--- src/rtl/pipe_stall_ctrl_pkg.sv ---
// Shared CPU package: stall-controller FSM states and MD timing default.
package pipe_stall_ctrl_pkg;

   typedef enum logic {
      ST_RUN     = 1'b0,
      ST_MD_WAIT = 1'b1
   } stall_state_e;

   // Total execute cycles of a multiply/divide op (legal range 2..16).
   localparam int unsigned MD_CYCLES_DEF = 4;

endpackage

--- src/rtl/md_cycle_timer.sv ---
// Down-counter timing the remaining cycles of a multi-cycle MD op.
// Load wins over decrement; the count never wraps below zero.
module md_cycle_timer (
   input  logic       clk,
   input  logic       rst,
   input  logic       load,
   input  logic [3:0] load_val,
   input  logic       dec,
   output logic       zero
);

   logic [3:0] cnt_q, cnt_d;

   // Next count: load a fresh value or step down by one.
   always_comb begin
      cnt_d = cnt_q;
      if (load)
         cnt_d = load_val;
      else if (dec && (cnt_q != 4'd0))
         cnt_d = cnt_q - 4'd1;
   end

   // Count register, cleared by synchronous reset.
   always_ff @(posedge clk) begin
      if (rst) cnt_q <= 4'd0;
      else     cnt_q <= cnt_d;
   end

   assign zero = (cnt_q == 4'd0);

endmodule

--- src/rtl/pipe_stall_ctrl.sv ---
// Pipeline stall/flush controller: memory freeze, multi-cycle MD stall,
// branch redirect flush and load-use bubble.
// Optional: define STALL_COUNT_EN to add the stall_cycles counter output.
module pipe_stall_ctrl
   import pipe_stall_ctrl_pkg::*;
#(
   parameter int unsigned MD_CYCLES = MD_CYCLES_DEF
) (
   input  logic        clk,
   input  logic        rst,
   input  logic        bubble,
   input  logic        jb_taken,
   input  logic        md_req,
   input  logic        dmem_ready,
   output logic        pc_en,
   output logic        ifid_en,
   output logic        idex_en,
   output logic        exmem_en,
   output logic        ifid_flush,
   output logic        idex_flush,
   output logic        md_busy,
`ifdef STALL_COUNT_EN
   output logic        md_done,
   output logic [31:0] stall_cycles
`else
   output logic        md_done
`endif
);

   // The entry cycle counts as the first of MD_CYCLES, the zero-count
   // cycle as the last, so the timer starts at MD_CYCLES-2.
   localparam logic [3:0] MD_LOAD = 4'(MD_CYCLES - 2);

   stall_state_e state_q, state_d;
   logic         tmr_load, tmr_dec, md_zero;

   md_cycle_timer u_md_timer (
      .clk      (clk),
      .rst      (rst),
      .load     (tmr_load),
      .load_val (MD_LOAD),
      .dec      (tmr_dec),
      .zero     (md_zero)
   );

   // Next state and outputs, highest priority first: reset, freeze,
   // MD wait, MD entry, redirect, bubble, normal.
   always_comb begin
      state_d    = state_q;
      tmr_load   = 1'b0;
      tmr_dec    = 1'b0;
      pc_en      = 1'b0;
      ifid_en    = 1'b0;
      idex_en    = 1'b0;
      exmem_en   = 1'b0;
      ifid_flush = 1'b0;
      idex_flush = 1'b0;
      md_busy    = 1'b0;
      md_done    = 1'b0;
      if (rst) begin
         ifid_flush = 1'b1;
         idex_flush = 1'b1;
      end else if (!dmem_ready) begin
         // Everything holds; an in-flight MD op is still busy.
         md_busy = (state_q == ST_MD_WAIT);
      end else if (state_q == ST_MD_WAIT) begin
         md_busy = 1'b1;
         if (md_zero) begin
            md_done  = 1'b1;
            exmem_en = 1'b1;
            state_d  = ST_RUN;
         end else begin
            tmr_dec = 1'b1;
         end
      end else if (md_req) begin
         md_busy  = 1'b1;
         tmr_load = 1'b1;
         state_d  = ST_MD_WAIT;
      end else if (jb_taken) begin
         pc_en      = 1'b1;
         ifid_en    = 1'b1;
         idex_en    = 1'b1;
         exmem_en   = 1'b1;
         ifid_flush = 1'b1;
         idex_flush = 1'b1;
      end else if (bubble) begin
         idex_en    = 1'b1;
         exmem_en   = 1'b1;
         idex_flush = 1'b1;
      end else begin
         pc_en    = 1'b1;
         ifid_en  = 1'b1;
         idex_en  = 1'b1;
         exmem_en = 1'b1;
      end
   end

   // State register; reset drops any in-flight MD op back to RUN.
   always_ff @(posedge clk) begin
      if (rst) state_q <= ST_RUN;
      else     state_q <= state_d;
   end

`ifdef STALL_COUNT_EN
   logic [31:0] stall_q, stall_d;

   // Saturating count of cycles where the PC did not advance.
   always_comb begin
      stall_d = stall_q;
      if (!pc_en && (stall_q != 32'hFFFF_FFFF))
         stall_d = stall_q + 32'd1;
   end

   // Stall counter register, cleared by reset.
   always_ff @(posedge clk) begin
      if (rst) stall_q <= 32'd0;
      else     stall_q <= stall_d;
   end

   assign stall_cycles = stall_q;
`endif

endmodule

--- config.mk ---
export PLATFORM = asap7
export DESIGN_NAME = pipe_stall_ctrl
export DESIGN_NICKNAME = d
export VERILOG_FILES = /design/src/rtl/pipe_stall_ctrl_pkg.sv /design/src/rtl/md_cycle_timer.sv /design/src/rtl/pipe_stall_ctrl.sv
export SDC_FILE = /design/constraint.sdc
export NUM_CORES = 1
export LEC_CHECK = 0
export ABC_CLOCK_PERIOD_IN_PS = 185
export BUFFER_PORTS_ARGS = -buffer_cell BUFx2_ASAP7_75t_R
export CORE_AREA = 1 1 5.1 5.3
export CORNER = BC
export CTS_CLUSTER_SIZE = 24
export DETAILED_ROUTE_END_ITERATION = 16
export DIE_AREA = 0 0 6.1 6.3
export PLACE_DENSITY_LB_ADDON = 0.05
export SLEW_MARGIN = 10
export SYNTH_ARGS = -nofsm -noshare
export SYNTH_HDL_FRONTEND = slang
export SYNTH_SLANG_ARGS = --single-unit
--- constraint.sdc ---
# times in ps, capacitances in fF
create_clock -name clk -period 185 [get_ports clk]
set_clock_uncertainty 5 [all_clocks]
set_input_delay 0 -clock clk [delete_from_list [all_inputs] [get_ports clk]]
set_output_delay 0 -clock clk [all_outputs]
set_load 2 [all_outputs]
# Word level (Yosys, flattened, before mapping)
# Index checks and enable logic that the tools add are counted.
[totals] reg_bits=5 latch_bits=0 ram_bits=0 romBits=0 input_bits=6 out_inout_bits=8 word_cells=51 n_memories=0
[op_classes] n_addsub=1 n_mul=0 div=0 n_lt_le_gt_ge=0 eq_ne=0 n_shift=0 muxes=42 bitwise_logic=0 n_reduce_logical=5
[op_table] operator="2-to-1 mux 1 bit" count=40
[op_table] operator="logical NOT 4 bit" count=1
[op_table] operator="2-to-1 mux 2 bit" count=2
[op_table] operator="nonzero test 4 bit" count=1
[op_table] operator="subtractor 4 x 1 -> 4 bit (second input constant)" count=1
[op_table] operator="nonzero test 2 bit" count=1
[op_table] operator="OR reduction 2 bit" count=1
[op_table] operator="logical AND 1 bit" count=1

# Depth between registers and ports, before layout
# Gate-level depths: netlist of the first run.
[logic_depth] ltp_word=8 mapped_depth=5

# Cells and area by module
# A second synthesis of the first run with hierarchy kept.
[hier_totals] hier_cells=53 hier_area_um2=5.992
[by_module_without_submodules] mod="md_cycle_timer" n_inst=1 cells_per_inst=26 area_each_um2=3.397 seq_area_each_um2=1.166
[by_module_without_submodules] mod="pipe_stall_ctrl" n_inst=1 cells_per_inst=27 area_each_um2=2.595 seq_area_each_um2=0.292

# Worst setup path before layout of the first run
# Ideal clock, no wire load.
[synth_path] path_type="register to register" start="reg u_md_timer.cnt_q[2]" end="reg u_md_timer.cnt_q[1]" setup_ps=15.0 t_arrival_ps=132.6 t_required_ps=165.0 setup_slack_ps=32.3 path_stages_with_launch=5 path_buffers=0 path_cell_list="DFFHQNx1 -> AND4x2 -> OR5x1 -> XNOR2x1 -> OA21x2"
[synth_between] elab_chain_cells=7 elab_cells_between_ends=8
[synth_rtl] item="from (decl)" line="md_cycle_timer.sv:12" rtl="logic [3:0] cnt_q, cnt_d;"
[synth_rtl] item="from (signal assigned)" line="md_cycle_timer.sv:26" rtl="else cnt_q <= cnt_d;"
[synth_rtl] item="logical NOT 4 bit" line="md_cycle_timer.sv:29" rtl="assign zero = (cnt_q == 4'd0);"
[synth_rtl] item="2-to-1 mux 1 bit" line="pipe_stall_ctrl.sv:68" rtl="if (md_zero) begin"
[synth_rtl] item="2-to-1 mux 1 bit" line="pipe_stall_ctrl.sv:66" rtl="end else if (state_q == ST_MD_WAIT) begin"
[synth_rtl] item="2-to-1 mux 1 bit" line="pipe_stall_ctrl.sv:63" rtl="end else if (!dmem_ready) begin"
[synth_rtl] item="2-to-1 mux 1 bit" line="pipe_stall_ctrl.sv:60" rtl="if (rst) begin"
[synth_rtl] item="logical AND 1 bit (*)" line="md_cycle_timer.sv:19" rtl="else if (dec && (cnt_q != 4'd0))"
[synth_rtl] item="nonzero test 2 bit (no source line) (*)"
# Mark *: on every way between the ends. The rest lies on a longest branch, timed or not.
# A chain may end at the register's enable or synchronous reset.

# Worst setup path in the final report of the first run
[layout_path] start="reg state_q" end="out exmem_en"
[layout_between] elab_chain_cells=3
[layout_rtl] item="from (decl)" line="pipe_stall_ctrl.sv:34" rtl="stall_state_e state_q, state_d;"
[layout_rtl] item="from (signal assigned)" line="pipe_stall_ctrl.sv:101" rtl="else state_q <= state_d;"
[layout_rtl] item="2-to-1 mux 1 bit" line="pipe_stall_ctrl.sv:66"
[layout_rtl] item="2-to-1 mux 1 bit" line="pipe_stall_ctrl.sv:63"
[layout_rtl] item="2-to-1 mux 1 bit" line="pipe_stall_ctrl.sv:60"
[layout_rtl] item="to (decl)" line="pipe_stall_ctrl.sv:18" rtl="output logic exmem_en,"
# No other way between the ends.

==> reports/metrics.cfg, run 1 <==
[die]
io_pins = 14
rows = 15
start_util_pct = 26.84
die_area_sq_um = 38.43
placeableCoreArea_sq_um = 16.40
dieHeight_um = 6.300
die_x_um = 6.100

[critical_path]
endpoint_kind = output pin
cpPeakStageDelay_ps = 44
worstSetupPathType = flop to output pin
crit_fanout = 5
r2r_setup_slack_ps = 28
start_kind = flop
cp_data_required_time_ps = 180
slowest_stage = DFFHQNx1
crit_chain = INVx1 > AND3x1 > AND2x2 > OR2x2 > BUFx2
critPathArrivalTime_ps = 157

[clocking]
hold_buffers = 2
cts.sinks = 5
numCtsBuffers = 3
ctsResizeCount = 0
clock_latency_ps = 26
cts.path.max_buffers = 2
clk_pin_slew_ps = 9
cts_tree = built
post-cts-setup-buffers = 0
ctsRootBufferMaster = BUFx2
htreeDepth = 1

[place]
dp.cells = 82
gp_congestion = 0.4580
pre_cts_ws_ps = 28.14
io_buffers = 13
post-dp-hpwl_um = 83.90

[layout]
multi_input_comb_area_sq_um = 2.435
drive_above_1_share_pct = 51.72
diodes = 0
seq_area_sq_um = 1.458
area_delta_synth_final_pct = 49.67
fillers = 106
final_cells = 88
fin_util_pct = 40.18
nNetsFinal = 65

[timing]
slew_violations = 0
setup_viol = 0
fmax_ghz = 6.165
finalSetupTns_ps = 0
hold_ws_ps = 0.7340
rsz0062_at_grt = false
fin_ws_ps = 22.78
final.period_utilization_pct = 87.69
relSlewSlack_pct = 90.34
fin_crit_ps = 162.2
final-hold-violation-count = 0
tightest_slew_ps = 30.92

[drt]
vias = 387
ant_nets = 0
drt_iter0_drc = 7
drc = 0
wirelength_um = 94
first_pass_iters = 2
wl_per_cell_um = 1.068
vias_per_cell = 4.398

[power_and_ir_drop]
peakVddDrop_v = 0.002986
p_leak_nw = 3.808
combPwrFrac_pct = 22.2
pwr-share-seq_pct = 38.6
netSwitchingPower_mw = 0.03020
intPower_mw = 0.08416
p_clk_share_pct = 39.3
power_density_mw_per_mm2 = 17350
swShare_pct = 26.41

[synthesis]
ys_types = 15
synthAdderAreaFrac_pct = 0
ys_top_cells_by_area = DFFHQNx1 33%, INVx1 9.9%, AND2x2 7.9%, OA21x2 7.0%, AND3x1 6.0%
synth_warnings = 1
ys_top_cells_by_count = 10 x INVx1, 5 x DFFHQNx1, 4 x AND2x2
yosys.area_share.simple_pct = 27.81
synthesis.area_sq_um = 4.403
ys_seq_area_share_pct = 33.11
synth-compound-area-share_pct = 23.51
synth_most_common_cell = INVx1
synth_top_area_share_pct = 33.11
synth_comb_area_leader = simple AND/OR/NAND/NOR gates
synth_top_area_cell = DFFHQNx1
synth-xor-area-share_pct = 3.974
synth_cells = 40
syn_nets = 46
avgSynthCellArea_sq_um = 0.1101
synth-seq-cells = 5
synth_ff_type = DFFHQNx1
synthArstFlopShare_pct = 0

[global_route]
grt_pass1_vias = 408
grt.overflow.total = 0
grt_pass1_wl_um = 157
grt_max_degree = 7
grtUsageTotal_pct = 3.365

[job]
maxCapViolCount = 0

[status]
outcome = completed

[hold_path]
hp-class = input pin to flop

## per-layer routing
metal  vias up  global-route usage, %  wire length [um]
M1         165                      -                 -
M2         187                  5.317                32
M3          21                  6.509                46
M4          14                  2.752                 9
M5           0                  2.067                 6
M6           0                      0                 0
M7           -                      0                 0
## power groups by stage
stage | registers, mW | clock network [mW] | logic [mW]
floorplan | 0.0449 | 0 | 0.0161
global placement | 0.0451 | 0 | 0.0245
detailed placement | 0.0452 | 0 | 0.0248
CTS | 0.0441 | 0.0454 | 0.0257
global route | 0.0442 | 0.0477 | 0.0266
finish | 0.0441 | 0.0449 | 0.0254
## stage by stage
stage | area (sq um) | power, mW
after floorplan | 4.403 | 0.06103
after global placement | 6.153 | 0.06968
after detailed placement | 6.153 | 0.06990
after CTS | 6.590 | 0.1153
after global routing | 6.590 | 0.1185
final | 6.590 | 0.1144
## placed cells by master (no fill, tap or decap)
cell and instances:
OA211x2 2, XNOR2x1 1, DFFHQNx1 5, OR5x1 2, NOR2x1 1, OAI21x1 2
OA21x2 3, BUFx2 19, AND4x2 1, OR2x2 1, AND2x2 4, AND3x1 3
INVx1 10, AO21x1 3, NAND2x1 1
## area by class of cell
| type | instances | share of cell area, % |
|---|---|---|
| Sequential cell | 5 | 22.12 |
| Tap cell | 30 | 13.27 |
| Clock buffer | 4 | 4.425 |
| Timing Repair Buffer | 15 | 16.59 |
| Multi-Input combinational cell | 24 | 36.95 |
| Inverter | 10 | 6.637 |
## cell families (layout without fill, tap and decap cells)
family | count (synthesis) | count (layout)
xor+xnor | 1 | 1
buf+inv | 11 | 29
simple gates | 13 | 13
compound gates | 10 | 10
flops | 5 | 5
## path summary, 6_finish.rpt
check / from / to / cells past startpoint
setup / recovery: state_q / exmem_en / 5
hold / removal: md_req / u_md_timer.cnt_q[1] / 3
setup reg to reg: u_md_timer.cnt_q[2] / u_md_timer.cnt_q[1] / 4
hold reg to reg: u_md_timer.cnt_q[0] / u_md_timer.cnt_q[0] / 2
## state kept, by name (all words and copies together), names as in the netlist
signal / cells
state_q: 1
u_md_timer.cnt_q: 4
## worst max-delay path, delay by kind of cell, from the launching register on
kind          cells  cell delay [ps]
flops             1               44
simple gates      3               55
buf+inv           2               31
Power figures use the tool's default switching activity.
==> run 2, diff against run 1 <==
--- a/config.mk
+++ b/config.mk
@@ -5,15 +5,16 @@
 export SDC_FILE = /design/constraint.sdc
 export NUM_CORES = 1
 export LEC_CHECK = 0
-export ABC_CLOCK_PERIOD_IN_PS = 185
+export ABC_CLOCK_PERIOD_IN_PS = 130
 export BUFFER_PORTS_ARGS = -buffer_cell BUFx2_ASAP7_75t_R
-export CORE_AREA = 1 1 5.1 5.3
+export CORE_UTILIZATION = 35
 export CORNER = BC
 export CTS_CLUSTER_SIZE = 24
 export DETAILED_ROUTE_END_ITERATION = 16
-export DIE_AREA = 0 0 6.1 6.3
 export PLACE_DENSITY_LB_ADDON = 0.05
 export SLEW_MARGIN = 10
 export SYNTH_ARGS = -nofsm -noshare
 export SYNTH_HDL_FRONTEND = slang
+export SYNTH_HIERARCHICAL = 1
+export SYNTH_MINIMUM_KEEP_SIZE = 0
 export SYNTH_SLANG_ARGS = --single-unit
==> constraint.sdc (replaced) <==
# times in ps, capacitances in fF
create_clock -name clk -period 130 [get_ports clk]
set_clock_uncertainty 5 [all_clocks]
set_input_delay 0 -clock clk [delete_from_list [all_inputs] [get_ports clk]]
set_output_delay 0 -clock clk [all_outputs]
set_load 2 [all_outputs]
==> reports/metrics.cfg, run 2 <==
[status]
outcome = complete, but fails checks
violations = setup timing

[timing]
final-hold-violation-count = 0  ; unchanged
slew_violations = 0  ; unchanged
rsz0062_at_grt = true
relSlewSlack_pct = 91.23  ; +0.90 points
setup_viol = 13  ; +13
finalSetupTns_ps = -269.7  ; -269.7 ps
fin_crit_ps = 163.7
tightest_slew_ps = 28.05  ; -2.866 ps
fmax_ghz = 6.110
final.period_utilization_pct = 125.9
fin_ws_ps = -33.67  ; -56.45 ps

[place]
dp.cells = 108  ; +32%
io_buffers = 13  ; unchanged
gp_congestion = 0.4995  ; +9.1%
post-dp-hpwl_um = 98.80  ; +18%

[synthesis]
ys_top_cells_by_count = 9 x INVx1, 5 x AND3x1, 5 x DFFHQNx1, 4 x NAND2x1
ys_top_cells_by_area = DFFHQNx1 24%, AND3x1 7.3%, AND3x4 6.8%, INVx1 6.6%, NAND2x1 5.8%
synth-seq-cells = 5  ; unchanged
synth_top_area_cell = DFFHQNx1
synth_top_area_share_pct = 24.33  ; -8.8 points
ys_seq_area_share_pct = 24.33  ; -8.8 points
synth_cells = 53  ; +33%
ys_types = 23  ; +8
synth_warnings = 33  ; +32
avgSynthCellArea_sq_um = 0.1131  ; +2.7%
synth_most_common_cell = INVx1
synth_ff_type = DFFHQNx1
synthArstFlopShare_pct = 0  ; unchanged
synthesis.area_sq_um = 5.992  ; +36%

[drt]
drt_iter0_drc = 0  ; -7
wirelength_um = 128  ; +36%
ant_nets = 0  ; unchanged
vias = 611  ; +58%
wl_per_cell_um = 1.041  ; -2.6%
vias_per_cell = 4.967  ; +13%
first_pass_iters = 1  ; -1
drc = 0  ; unchanged

[die]
dieHeight_um = 6.137  ; -2.6%
die_area_sq_um = 37.66  ; -2.0%
io_pins = 14  ; unchanged
rows = 15  ; unchanged
start_util_pct = 36.05  ; +9.2 points
die_x_um = 6.137  ; +0.61%
placeableCoreArea_sq_um = 16.62  ; +1.3%

[critical_path]
endpoint_kind = flop
crit_end = u_md_timer/cnt_q[2]
cpPeakStageDelay_ps = 37  ; -7 ps
r2r_end = u_md_timer/cnt_q[2]
critPathArrivalTime_ps = 177  ; +19 ps
slowest_stage = DFFHQNx1
rr_worst_depth = 6  ; +2
r2r_setup_slack_ps = -34  ; -62 ps
worstSetupPathType = flop to flop
crit_chain = AND4x2 > OR4x1 > INVx2 > AND3x4 > AND3x1 > OA31x2
crit_fanout = 3  ; -2
cp_data_required_time_ps = 143  ; -37 ps
start_kind = flop
cp-startpoint = u_md_timer/cnt_q[0]
reg2reg_from = u_md_timer/cnt_q[0]

[layout]
final_cells = 123  ; +40%
multi_input_comb_area_sq_um = 3.951  ; +62%
fillers = 118  ; +11%
seq_area_sq_um = 1.458  ; unchanged
largest_reg_flops = 4  ; unchanged
diodes = 0  ; unchanged
layout_commonest_cell = BUFx3
regMostFlops = u_md_timer/cnt_q
final_cell_mix = 22 x BUFx3, 11 x BUFx2, 8 x INVx1
nNetsFinal = 100  ; +54%
area_delta_synth_final_pct = 77.14
reg.largest.list = u_md_timer/cnt_q x4, state_q x1
drive_above_1_share_pct = 60.22  ; +8.5 points

[job]
maxCapViolCount = 0  ; unchanged

[power_and_ir_drop]
p_clk_share_pct = 30.7  ; -8.6 points
peakVddDrop_v = 0.008778  ; +190%
power_density_mw_per_mm2 = 19930  ; +15%
intPower_mw = 0.1526  ; +81%
p_leak_nw = 7.946  ; +110%
netSwitchingPower_mw = 0.05897  ; +95%
pwr-share-seq_pct = 30.2  ; -8.4 points
swShare_pct = 27.87  ; +1.5 points
combPwrFrac_pct = 39.1  ; +17 points

[clocking]
cts_tree = built
clock_latency_ps = 26  ; about the same
cts.sinks = 5  ; unchanged
cts.path.max_buffers = 2  ; unchanged
htreeDepth = 1  ; unchanged
ctsRootBufferMaster = BUFx2
clk_pin_slew_ps = 9  ; about the same
numCtsBuffers = 3  ; unchanged

[global_route]
grt_max_degree = 7  ; unchanged
grtUsageTotal_pct = 5.085  ; +1.7 points
grt.overflow.total = 0  ; unchanged
grt_pass1_vias = 579  ; +42%
grt_pass1_wl_um = 221  ; +41%

[hold_path]
hp-class = input pin to flop

## run 2: cell count changes after synthesis, sizes merged, moves of 2 or more
cell   delta
AND3      +4
AND4      +3
AND2      -3
AOI21     +2
OR5       -2
NAND2     +3
OR2       +2
## run 2: logic make-up (layout without fill, tap and decap cells)
kind of cell | count (synthesis) | in the layout | synth area share (%)
flip-flops | 5 | 5 | 24.33
AND/OR/NAND/NOR | 21 | 21 | 36.25
other | 2 | 4 | 1.460
AO/OA/AOI/OAI | 14 | 14 | 27.74
buffers and inverters | 11 | 49 | 10.22
## run 2: routing by layer
layer | vias up | track usage, % | wire length, um
M4 | 16 | 3.073 | 8
M2 | 314 | 10.48 | 52
M1 | 258 | - | -
M7 | - | 0 | 0
M5 | 0 | 3.762 | 11
M3 | 23 | 8.273 | 56
M6 | 0 | 0 | 0
## run 2: critical path: cells and delay by family, from the launching register on
family / cells / cell delay, ps
AND/OR/NAND/NOR: 4 / 85
flip-flops: 1 / 37
AO/OA/AOI/OAI: 1 / 19
buffers and inverters: 1 / 9
## run 2: area by class of cell
type / instances / area share [%]
clock buffers: 4 / 2.747
inverters: 9 / 3.846
multi-input cells: 35 / 37.23
flip-flops and latches: 5 / 13.74
well taps: 30 / 8.242
tie cells: 4 / 1.648
repair buffers: 36 / 32.56
## run 2: per-stage QoR
step | hold slack, ps | worst slack (ps) | cell area [sq um] | power (mW) | utilization [%]
3_5_place_dp | 21.79 | -40.28 | 8.806 | 0.1248 | 52.98
5_1_grt | 6.501 | -37.56 | 10.61 | 0.2190 | 63.86
6_report | 5.533 | -33.67 | 10.61 | 0.2116 | 63.86
2_1_floorplan | -9.735 | -55.89 | 6.094 | 0.1018 | -
3_3_place_gp | 21.72 | -40.20 | 8.806 | 0.1249 | 52.98
4_1_cts | 3.848 | -33.30 | 10.03 | 0.2011 | 60.35
## run 2: worst min-delay path by stage
stage               startpoint       to  slack [ps]  depth (start not counted)
floorplan                  rst  state_q         -10                          1
global placement           rst  state_q          22                          3
detailed placement         rst  state_q          22                          3
CTS                        rst  state_q           4                          4
global route               rst  state_q           7                          4
finish                     rst  state_q           6                          4
## run 2: power by group through the flow
stage / sequential (mW) / clock (mW) / combinational, mW
detailed placement: 0.0653 / 0 / 0.0595
global route: 0.0639 / 0.0692 / 0.0859
CTS: 0.0639 / 0.0663 / 0.0710
floorplan: 0.0665 / 0 / 0.0353
global placement: 0.0653 / 0 / 0.0595
finish: 0.0639 / 0.0649 / 0.0827
## run 2: what timing repair did
action / 4_1_cts / 5_1_grt
setup buffers: 5 / 4
hold buffers: 2 / 0
resized for setup: 13 / 6
endpoints found under the setup margin: 11 / 12
pin swaps: 7 / 2
endpoints found under the hold margin: 1 / 0
